### config.mk
export PLATFORM = ihp-sg13g2
export DESIGN_NAME = rs_param_flat
export DESIGN_NICKNAME = d
export VERILOG_FILES = /design/src/rtl/rs_param_if.sv /design/src/rtl/rs_param.sv /design/src/flat_wrapper.sv
export SDC_FILE = /design/constraint.sdc
export NUM_CORES = 2
export LEC_CHECK = 0
export BUFFER_PORTS_ARGS = -buffer_cell sg13g2_buf_2
export CAP_MARGIN = 0
export CORE_MARGIN = 25
export CORE_UTILIZATION = 30
export DETAILED_ROUTE_END_ITERATION = 8
export HOLD_SLACK_MARGIN = 0.03
export SLEW_MARGIN = 30
export SYNTH_ARGS = -nofsm -noshare
export SYNTH_HDL_FRONTEND = slang
export SYNTH_SLANG_ARGS = --single-unit
### constraint.sdc
create_clock -name clk -period 2.9 [get_ports clk]
set_input_delay 0.29 -clock clk [delete_from_list [all_inputs] [get_ports clk]]
set_output_delay 0.29 -clock clk [all_outputs]
set_load 0.05 [all_outputs]
### src/rtl/rs_param_if.sv
// Dispatch, result-bus and issue signals of the reservation station.
// The station itself connects through the slave modport; the dispatch stage,
// result buses and execution unit side connect through the master modport.
interface rs_param_if #(
    parameter int ENTRIES = 8,
    parameter int DATA_W  = 32,
    parameter int ROB_W   = 4,
    parameter int OP_W    = 6,
    parameter int CDB_N   = 2
);
    localparam int CNT_W = $clog2(ENTRIES + 1);

    logic                      flush;
    logic                      in_valid;
    logic [OP_W-1:0]           in_op;
    logic [DATA_W-1:0]         in_imm;
    logic [DATA_W-1:0]         in_pc;
    logic [ROB_W-1:0]          in_Qj;
    logic [ROB_W-1:0]          in_Qk;
    logic [DATA_W-1:0]         in_Vj;
    logic [DATA_W-1:0]         in_Vk;
    logic [ROB_W-1:0]          in_rd_rob;
    logic                      in_has_rd_dest;
    logic [CDB_N-1:0]          cdb_valid;
    logic [CDB_N*ROB_W-1:0]    cdb_tag;
    logic [CDB_N*DATA_W-1:0]   cdb_data;
    logic                      out_valid;
    logic                      out_ready;
    logic [OP_W-1:0]           out_op;
    logic [DATA_W-1:0]         out_Vj;
    logic [DATA_W-1:0]         out_Vk;
    logic [DATA_W-1:0]         out_imm;
    logic [DATA_W-1:0]         out_pc;
    logic [ROB_W-1:0]          out_rob_tag;
    logic                      has_capacity;
    logic [CNT_W-1:0]          count;

    modport master (
        output flush, in_valid, in_op, in_imm, in_pc, in_Qj, in_Qk, in_Vj, in_Vk,
               in_rd_rob, in_has_rd_dest, cdb_valid, cdb_tag, cdb_data, out_ready,
        input  out_valid, out_op, out_Vj, out_Vk, out_imm, out_pc, out_rob_tag,
               has_capacity, count
    );

    modport slave (
        input  flush, in_valid, in_op, in_imm, in_pc, in_Qj, in_Qk, in_Vj, in_Vk,
               in_rd_rob, in_has_rd_dest, cdb_valid, cdb_tag, cdb_data, out_ready,
        output out_valid, out_op, out_Vj, out_Vk, out_imm, out_pc, out_rob_tag,
               has_capacity, count
    );
endinterface

### src/rtl/rs_param.sv
// Parametrised reservation station: buffers decoded operations, resolves
// operand tags from the result buses (including at dispatch), and issues the
// oldest ready operation through a valid/ready output register.
module rs_param #(
    parameter int ENTRIES = 8,
    parameter int DATA_W  = 32,
    parameter int ROB_W   = 4,
    parameter int OP_W    = 6,
    parameter int CDB_N   = 2
) (
    input logic       clk,
    input logic       rst,
    rs_param_if.slave bus
);
    localparam int IDX_W = $clog2(ENTRIES);
    localparam int CNT_W = $clog2(ENTRIES + 1);

    typedef struct packed {
        logic              hit;
        logic [DATA_W-1:0] data;
    } snoop_t;

    // Entry storage; age_q[i][j] set means entry i is older than entry j.
    logic [ENTRIES-1:0] busy_q, busy_d;
    logic [OP_W-1:0]    op_q   [ENTRIES];
    logic [OP_W-1:0]    op_d   [ENTRIES];
    logic [ROB_W-1:0]   qj_q   [ENTRIES];
    logic [ROB_W-1:0]   qj_d   [ENTRIES];
    logic [ROB_W-1:0]   qk_q   [ENTRIES];
    logic [ROB_W-1:0]   qk_d   [ENTRIES];
    logic [DATA_W-1:0]  vj_q   [ENTRIES];
    logic [DATA_W-1:0]  vj_d   [ENTRIES];
    logic [DATA_W-1:0]  vk_q   [ENTRIES];
    logic [DATA_W-1:0]  vk_d   [ENTRIES];
    logic [DATA_W-1:0]  imm_q  [ENTRIES];
    logic [DATA_W-1:0]  imm_d  [ENTRIES];
    logic [DATA_W-1:0]  pc_q   [ENTRIES];
    logic [DATA_W-1:0]  pc_d   [ENTRIES];
    logic [ROB_W-1:0]   rob_q  [ENTRIES];
    logic [ROB_W-1:0]   rob_d  [ENTRIES];
    logic [ENTRIES-1:0] age_q  [ENTRIES];
    logic [ENTRIES-1:0] age_d  [ENTRIES];

    logic [CNT_W-1:0]   count_q, count_d;
    logic               out_valid_q, out_valid_d;
    logic [OP_W-1:0]    out_op_q, out_op_d;
    logic [DATA_W-1:0]  out_vj_q, out_vj_d, out_vk_q, out_vk_d;
    logic [DATA_W-1:0]  out_imm_q, out_imm_d, out_pc_q, out_pc_d;
    logic [ROB_W-1:0]   out_rob_q, out_rob_d;

    logic [ENTRIES-1:0] ready, oldest;
    logic [IDX_W-1:0]   free_idx, issue_idx;
    logic               has_capacity, accept, issue;
    snoop_t             wake_j [ENTRIES];
    snoop_t             wake_k [ENTRIES];
    snoop_t             disp_j, disp_k;

    // Match a nonzero tag against the valid buses; lowest bus index wins.
    function automatic snoop_t snoop(input logic [ROB_W-1:0]        tag,
                                     input logic [CDB_N-1:0]        valid,
                                     input logic [CDB_N*ROB_W-1:0]  tags,
                                     input logic [CDB_N*DATA_W-1:0] data);
        snoop_t r;
        r = '0;
        for (int k = CDB_N - 1; k >= 0; k--) begin
            if (valid[k] && tag != '0 && tags[k*ROB_W +: ROB_W] == tag) begin
                r.hit  = 1'b1;
                r.data = data[k*DATA_W +: DATA_W];
            end
        end
        return r;
    endfunction

    assign has_capacity = (count_q < CNT_W'(ENTRIES));
    assign accept       = bus.in_valid && has_capacity && !bus.flush;
    assign issue        = (|ready) && (!out_valid_q || bus.out_ready) && !bus.flush;
    assign disp_j       = snoop(bus.in_Qj, bus.cdb_valid, bus.cdb_tag, bus.cdb_data);
    assign disp_k       = snoop(bus.in_Qk, bus.cdb_valid, bus.cdb_tag, bus.cdb_data);

    // Per-entry readiness, bus snoop results and lowest free slot.
    always_comb begin
        // NOTE: every combinational output gets a default first so no path can leave it unassigned and infer a latch.
        free_idx = '0;
        for (int i = ENTRIES - 1; i >= 0; i--) begin
            ready[i]  = busy_q[i] && qj_q[i] == '0 && qk_q[i] == '0;
            wake_j[i] = snoop(qj_q[i], bus.cdb_valid, bus.cdb_tag, bus.cdb_data);
            wake_k[i] = snoop(qk_q[i], bus.cdb_valid, bus.cdb_tag, bus.cdb_data);
            if (!busy_q[i]) free_idx = IDX_W'(i);
        end
    end

    // Oldest-ready selection: a ready entry loses if any other ready entry is older.
    always_comb begin
        oldest    = ready;
        issue_idx = '0;
        for (int i = 0; i < ENTRIES; i++) begin
            for (int j = 0; j < ENTRIES; j++) begin
                if (j != i && ready[j] && !age_q[i][j]) oldest[i] = 1'b0;
            end
            if (oldest[i]) issue_idx = IDX_W'(i);
        end
    end

    // Entry next state: wakeup, issue-free, dispatch with bypass, flush.
    always_comb begin
        busy_d = busy_q;  op_d  = op_q;   qj_d = qj_q;  qk_d = qk_q;
        vj_d   = vj_q;    vk_d  = vk_q;   imm_d = imm_q; pc_d = pc_q;
        rob_d  = rob_q;   age_d = age_q;
        for (int i = 0; i < ENTRIES; i++) begin
            if (busy_q[i] && wake_j[i].hit) begin
                qj_d[i] = '0;
                vj_d[i] = wake_j[i].data;
            end
            if (busy_q[i] && wake_k[i].hit) begin
                qk_d[i] = '0;
                vk_d[i] = wake_k[i].data;
            end
        end
        if (issue) busy_d[issue_idx] = 1'b0;
        if (accept) begin
            busy_d[free_idx] = 1'b1;
            op_d[free_idx]   = bus.in_op;
            qj_d[free_idx]   = disp_j.hit ? '0 : bus.in_Qj;
            vj_d[free_idx]   = disp_j.hit ? disp_j.data : bus.in_Vj;
            qk_d[free_idx]   = disp_k.hit ? '0 : bus.in_Qk;
            vk_d[free_idx]   = disp_k.hit ? disp_k.data : bus.in_Vk;
            imm_d[free_idx]  = bus.in_imm;
            pc_d[free_idx]   = bus.in_pc;
            rob_d[free_idx]  = bus.in_has_rd_dest ? bus.in_rd_rob : '0;
            for (int j = 0; j < ENTRIES; j++) begin
                age_d[free_idx][j] = 1'b0;
                age_d[j][free_idx] = busy_q[j];
            end
        end
        if (bus.flush) busy_d = '0;
    end

    // Output register next state: load on issue, drop on consume or flush.
    always_comb begin
        out_valid_d = out_valid_q;
        out_op_d    = out_op_q;
        out_vj_d    = out_vj_q;
        out_vk_d    = out_vk_q;
        out_imm_d   = out_imm_q;
        out_pc_d    = out_pc_q;
        out_rob_d   = out_rob_q;
        count_d     = count_q + CNT_W'(accept) - CNT_W'(issue);
        if (bus.flush) begin
            out_valid_d = 1'b0;
            count_d     = '0;
        end else if (issue) begin
            out_valid_d = 1'b1;
            out_op_d    = op_q[issue_idx];
            out_vj_d    = vj_q[issue_idx];
            out_vk_d    = vk_q[issue_idx];
            out_imm_d   = imm_q[issue_idx];
            out_pc_d    = pc_q[issue_idx];
            out_rob_d   = rob_q[issue_idx];
        end else if (bus.out_ready) begin
            out_valid_d = 1'b0;
        end
    end

    // Control and output registers with synchronous reset.
    always_ff @(posedge clk) begin
        // NOTE: sequential state uses non-blocking assignments so every register samples pre-edge values.
        if (rst) begin
            busy_q      <= '0;
            count_q     <= '0;
            out_valid_q <= 1'b0;
            out_op_q    <= '0;
            out_vj_q    <= '0;
            out_vk_q    <= '0;
            out_imm_q   <= '0;
            out_pc_q    <= '0;
            out_rob_q   <= '0;
        end else begin
            busy_q      <= busy_d;
            count_q     <= count_d;
            out_valid_q <= out_valid_d;
            out_op_q    <= out_op_d;
            out_vj_q    <= out_vj_d;
            out_vk_q    <= out_vk_d;
            out_imm_q   <= out_imm_d;
            out_pc_q    <= out_pc_d;
            out_rob_q   <= out_rob_d;
        end
    end

    // Entry payload and age matrix storage.
    always_ff @(posedge clk) begin
        // NOTE: payload storage has no reset; busy_q gates every use, so stale contents are never observed.
        op_q  <= op_d;  qj_q <= qj_d;  qk_q  <= qk_d;  vj_q <= vj_d;  vk_q  <= vk_d;
        imm_q <= imm_d; pc_q <= pc_d;  rob_q <= rob_d; age_q <= age_d;
    end

    assign bus.out_valid    = out_valid_q;
    assign bus.out_op       = out_op_q;
    assign bus.out_Vj       = out_vj_q;
    assign bus.out_Vk       = out_vk_q;
    assign bus.out_imm      = out_imm_q;
    assign bus.out_pc       = out_pc_q;
    assign bus.out_rob_tag  = out_rob_q;
    assign bus.has_capacity = has_capacity;
    assign bus.count        = count_q;
endmodule

### src/flat_wrapper.sv
// flat-port wrapper written by rule: the top's interface ports become plain ports
module rs_param_flat 
#(
    parameter int ENTRIES = 8,
    parameter int DATA_W  = 32,
    parameter int ROB_W   = 4,
    parameter int OP_W    = 6,
    parameter int CDB_N   = 2
)
  (clk, rst, bus_flush, bus_in_valid, bus_in_op, bus_in_imm, bus_in_pc, bus_in_Qj, bus_in_Qk, bus_in_Vj, bus_in_Vk, bus_in_rd_rob, bus_in_has_rd_dest, bus_cdb_valid, bus_cdb_tag, bus_cdb_data, bus_out_ready, bus_out_valid, bus_out_op, bus_out_Vj, bus_out_Vk, bus_out_imm, bus_out_pc, bus_out_rob_tag, bus_has_capacity, bus_count);
  rs_param_if #(.ENTRIES(ENTRIES), .DATA_W(DATA_W), .ROB_W(ROB_W), .OP_W(OP_W), .CDB_N(CDB_N)) bus_i ();
  input logic clk;
  input logic rst;
  input wire logic [$bits(bus_i.flush)-1:0] bus_flush;
  input wire logic [$bits(bus_i.in_valid)-1:0] bus_in_valid;
  input wire logic [$bits(bus_i.in_op)-1:0] bus_in_op;
  input wire logic [$bits(bus_i.in_imm)-1:0] bus_in_imm;
  input wire logic [$bits(bus_i.in_pc)-1:0] bus_in_pc;
  input wire logic [$bits(bus_i.in_Qj)-1:0] bus_in_Qj;
  input wire logic [$bits(bus_i.in_Qk)-1:0] bus_in_Qk;
  input wire logic [$bits(bus_i.in_Vj)-1:0] bus_in_Vj;
  input wire logic [$bits(bus_i.in_Vk)-1:0] bus_in_Vk;
  input wire logic [$bits(bus_i.in_rd_rob)-1:0] bus_in_rd_rob;
  input wire logic [$bits(bus_i.in_has_rd_dest)-1:0] bus_in_has_rd_dest;
  input wire logic [$bits(bus_i.cdb_valid)-1:0] bus_cdb_valid;
  input wire logic [$bits(bus_i.cdb_tag)-1:0] bus_cdb_tag;
  input wire logic [$bits(bus_i.cdb_data)-1:0] bus_cdb_data;
  input wire logic [$bits(bus_i.out_ready)-1:0] bus_out_ready;
  output wire logic [$bits(bus_i.out_valid)-1:0] bus_out_valid;
  output wire logic [$bits(bus_i.out_op)-1:0] bus_out_op;
  output wire logic [$bits(bus_i.out_Vj)-1:0] bus_out_Vj;
  output wire logic [$bits(bus_i.out_Vk)-1:0] bus_out_Vk;
  output wire logic [$bits(bus_i.out_imm)-1:0] bus_out_imm;
  output wire logic [$bits(bus_i.out_pc)-1:0] bus_out_pc;
  output wire logic [$bits(bus_i.out_rob_tag)-1:0] bus_out_rob_tag;
  output wire logic [$bits(bus_i.has_capacity)-1:0] bus_has_capacity;
  output wire logic [$bits(bus_i.count)-1:0] bus_count;
  assign bus_i.flush = bus_flush;
  assign bus_i.in_valid = bus_in_valid;
  assign bus_i.in_op = bus_in_op;
  assign bus_i.in_imm = bus_in_imm;
  assign bus_i.in_pc = bus_in_pc;
  assign bus_i.in_Qj = bus_in_Qj;
  assign bus_i.in_Qk = bus_in_Qk;
  assign bus_i.in_Vj = bus_in_Vj;
  assign bus_i.in_Vk = bus_in_Vk;
  assign bus_i.in_rd_rob = bus_in_rd_rob;
  assign bus_i.in_has_rd_dest = bus_in_has_rd_dest;
  assign bus_i.cdb_valid = bus_cdb_valid;
  assign bus_i.cdb_tag = bus_cdb_tag;
  assign bus_i.cdb_data = bus_cdb_data;
  assign bus_i.out_ready = bus_out_ready;
  assign bus_out_valid = bus_i.out_valid;
  assign bus_out_op = bus_i.out_op;
  assign bus_out_Vj = bus_i.out_Vj;
  assign bus_out_Vk = bus_i.out_Vk;
  assign bus_out_imm = bus_i.out_imm;
  assign bus_out_pc = bus_i.out_pc;
  assign bus_out_rob_tag = bus_i.out_rob_tag;
  assign bus_has_capacity = bus_i.has_capacity;
  assign bus_count = bus_i.count;
  rs_param #(.ENTRIES(ENTRIES), .DATA_W(DATA_W), .ROB_W(ROB_W), .OP_W(OP_W), .CDB_N(CDB_N)) u_core (.clk(clk), .rst(rst), .bus(bus_i));
endmodule
==> flow_metrics.py <==
metrics = {
    "detailed_routing": {
        "routed_length_per_instance_um": 42.2,
        "vias": 67500,
        "first_pass_iters": 5,
        "antenna_violating_nets_post_route": 0,
        "dr.first_iter.drc_count": 5513,
        "drt-vias-per-instance": 6.68,
        "drc": 0,
        "route.final.wire_length_mm": 426,
    },
    "floorplan": {
        "design.core.area_um2": 451000,
        "std_cell_rows": 177,
        "chipHeight_um": 724,
        "die_w_um": 724,
        "tapcell.inserted": 0,
        "design.portCount": 370,
        "dieArea_um2": 524000,
        "floorplan.initialDensity_pct": 30.2,
    },
    "global_routing": {
        "maximum_number_of_pins_on_one_net_before_global_route_repair": 17,
        "antenna_found_initial": 11,
        "grt_overflow_total": 0,
        "metal3_usage_pct": 17.6,
        "first_global_vias": 66500,
        "busiest_layer": "Metal2",
        "global_route.usage.total_pct": 10.0,
        "grt_first_pass_wirelength_mm": 591,
        "grtUsagemetal4_pct": 0.809,
        "grt.metal2_usage_pct": 22.0,
    },
    "synthesis": {
        "netlist-cell-type-count": 37,
        "simple_gate_share_of_the_synthesized_area_pct": 11.1,
        "synth_xor_xnor_area_share_pct": 1.36,
        "synth_compound_gate_area_share_pct": 17.4,
        "synth_seq_cells": 1368,
        "synthesis.instances": 7816,
        "syn_area_um2": 136000,
        "synth-warning-count": 1,
        "synth_comb_area_leader": "compound AO/OA/AOI/OAI gates",
        "synthMuxAreaShare_pct": 13.2,
        "synthesis.area_per_instance_um2": 17.4,
        "synthFlopType": "dfrbpq_1",
        "seq_area_frac_synth_pct": 49.2,
    },
    "placement": {
        "final_gp_congestion": 0.572,
        "post_place_setup_slack_ns": -0.0182,
        "post_dp_cell_area_um2": 151000,
        "place.detailed.instances": 9796,
        "post-dp-hpwl_mm": 334,
        "port_buffers": 369,
    },
    "layout": {
        "final-instance-count-excl-fill": 10100,
        "drive_gt1_share_pct": 9.04,
        "most_frequent_cells_in_the_layout": "dfrbpq_1 (1,368), tiehi (1,368), o21ai_1 (1,178)",
        "final_net_count": 10300,
        "area.growth.synth_to_final_pct": 19.4,
        "n_fill_cell": 28200,
        "ff_latch_area_um2": 67000,
        "fin_area_um2": 163000,
        "multi_input_comb_area_um2": 58600,
    },
    "power_and_ir_drop": {
        "pwr-share-clk_pct": 37.1,
        "cell_internal_pwr_mw": 39.6,
        "power.density_cell_area_nw_per_um2": 295,
        "power_leakage_nw": 18900,
        "p_total_mw": 48.1,
        "p_comb_share_pct": 6.4,
        "switching_power_mw": 8.46,
        "seqPwrFrac_pct": 56.5,
        "netSwitchingFraction_pct": 17.6,
        "power.ir.vdd_worst_uv": 12200,
    },
    "min_path": {
        "hold_path_class": "input port to flip-flop",
        "min_delay_path_depth": 3,
    },
    "clock_tree": {
        "clkLatencyLatePin_ns": 0.45,
        "cts_tree": "built",
        "tritoncts.num_buffers": 220,
        "worst_setup_hold_path_clk_slew_ns": 0.03,
        "cts.path.max_buffers": 4,
        "clock_tree.root_cell": "buf_16",
        "cts_sinks": 1368,
        "cts.htree.levels": 5,
    },
    "critical_path": {
        "critical_path_destination": "u_core.bus.out_Vj[14]$_SDFFE_PP0P_",
        "r2r_end": "u_core.bus.out_Vj[14]$_SDFFE_PP0P_",
        "r2r-start": "u_core.qk_q[18]$_DFF_P_",
        "crit_path_start": "u_core.qk_q[18]$_DFF_P_",
        "reg2reg_setup_slack_ns": 0.06,
        "cp_max_fo": 8,
        "ff2ff_path_depth": 13,
        "cp.required_ns": 3.20,
        "critical_path_class": "flip-flop to flip-flop",
        "arrival_ns": 3.15,
        "timing.critical_path.from_type": "flip-flop",
        "end_kind": "flip-flop",
    },
    "timing": {
        "final_max_slew_viol_count": 0,
        "timing_worst_slew_pin_value_ns": 0.786,
        "finalHoldViolCount": 0,
        "grt_setup_unrepaired": "true",
        "final_sum_of_negative_setup_slack_ns": 0,
        "period_share_pct": 98.0,
        "finalSetupViolCount": 0,
        "fin_skew_ns": 0.0240,
        "timing.final.ws_setup_ns": 0.0568,
        "slew-limit-headroom_pct": 68.7,
        "fanout_violations": 1,
        "clock_period_minus_worst_slack_ns": 2.84,
        "fmaxAchievable_mhz": 352,
    },
    "run": {
        "maxCapViolations": 0,
    },
    "run_status": {
        "violations_in_the_final_reports": "max-fanout violations",
        "status": "finished with violations",
    },
}
-- area by class of cell --
class | count | share of cell area (%)
Sequential cell | 1368 | 41.2
Multi-Input combinational cell | 5220 | 36.0
Timing Repair Buffer | 1773 | 9.78
Clock buffer | 231 | 6.44
Tie cell | 1368 | 6.10
Inverter | 138 | 0.462
Antenna cell | 4 | 0.0134
-- power groups by stage --
| stage | combinational, mW | sequential, mW | clock (mW) |
|---|---|---|---|
| finish | 3.08 | 27.2 | 17.8 |
| global route | 3.35 | 27.2 | 18.5 |
| CTS | 2.99 | 27.2 | 17.7 |
| detailed placement | 2.90 | 27.4 | 0 |
| global placement | 2.83 | 27.3 | 0 |
| floorplan | 2.14 | 27.2 | 0 |
-- synthesized netlist by cell type, types with 10 or more instances --
cell type | n | area share, %
a21o_1 | 43 | 0.40
a21oi_1 | 491 | 3.3
a221oi_1 | 327 | 3.5
a22oi_1 | 297 | 2.4
and2_1 | 44 | 0.29
and4_1 | 32 | 0.34
buf_1 | 602 | 3.2
buf_2 | 355 | 2.4
buf_4 | 92 | 0.98
buf_8 | 38 | 0.66
dfrbpq_1 | 1368 | 49
inv_1 | 138 | 0.55
mux2_1 | 925 | 12
mux4_1 | 31 | 0.87
nand2_1 | 765 | 4.1
nand2b_1 | 92 | 0.61
nand3_1 | 143 | 0.95
nand3b_1 | 14 | 0.13
nand4_1 | 36 | 0.29
nor2_1 | 252 | 1.3
nor2b_1 | 190 | 1.3
nor3_1 | 51 | 0.34
nor4_1 | 77 | 0.62
o21ai_1 | 1178 | 7.8
or2_1 | 66 | 0.44
or3_1 | 18 | 0.17
or4_1 | 10 | 0.11
xnor2_1 | 99 | 1.1
xor2_1 | 29 | 0.31
-- cells by family after synthesis --
logic type      after synthesis
buf+inv                    1227
other cells                   1
simple gates               1800
flops                      1368
mux                         956
compound gates             2336
xor+xnor                    128
-- how the worst min path moves through the flow --
stage	start	endpoint	slack [ns]
after global placement	u_core.rob_q[18]$_DFFE_PP_	u_core.rob_q[18]$_DFFE_PP_	0.27
after floorplan	u_core.rob_q[1]$_DFFE_PP_	u_core.rob_q[1]$_DFFE_PP_	0.26
after CTS	bus_in_Qj[0]	u_core.qj_q[12]$_DFF_P_	0.04
final	bus_in_Qj[2]	u_core.qj_q[22]$_DFF_P_	0.14
after global routing	bus_in_Qj[0]	u_core.qj_q[12]$_DFF_P_	0.06
after detailed placement	u_core.rob_q[22]$_DFFE_PP_	u_core.rob_q[22]$_DFFE_PP_	0.28
-- per-stage QoR --
| stage | hold slack (ns) | util [%] |
|---|---|---|
| finish | 0.142 | 36.1 |
| global route | 0.0629 | 36.1 |
| CTS | 0.0399 | 36.1 |
| detailed placement | 0.276 | 33.5 |
| global placement | 0.273 | 33.5 |
| floorplan | 0.260 | - |
-- critical path, cell delays in order, from the launching register on --
cell      delay (ns)
dfrbpq_1        0.22
or4_1           0.29
buf_1           0.16
nor4_1          0.24
nor4_1          0.14
and2_1          0.11
o21ai_1         0.26
a21o_1          0.23
buf_2           0.18
buf_4           0.21
buf_8           0.14
buf_1           0.24
o21ai_1         0.17
o21ai_1         0.12
-- timing repair --
action / CTS / global route
endpoints found under the hold margin: 545 / 0
endpoints found under the setup margin: 0 / 40
gates resized for setup: 0 / 5
hold buffers: 70 / 0
setup buffers: 0 / 1
-- flip-flops by register name, summed over array words and instances, names as in the netlist, 6 cells and up --
| name | flops |
|---|---|
| u_core.vj_q | 256 |
| u_core.bus.out_Vk | 32 |
| u_core.qk_q | 32 |
| u_core.bus.out_op | 6 |
| u_core.imm_q | 256 |
| u_core.op_q | 48 |
| u_core.rob_q | 32 |
| u_core.bus.out_pc | 32 |
| u_core.qj_q | 32 |
| u_core.bus.out_Vj | 32 |
| u_core.busy_q | 8 |
| u_core.vk_q | 256 |
| u_core.pc_q | 256 |
| u_core.age_q | 49 |
| u_core.bus.out_imm | 32 |
-- metal layers --
metal / wire (um) / vias to the layer above / part of all wire [%]
Metal1: - / 32000 / -
Metal4: 30400 / 131 / 7.1
Metal5: 2610 / - / 0.61
Metal2: 189000 / 32000 / 44
Metal3: 204000 / 3420 / 48
No activity file was read; power rests on OpenSTA's default activity.
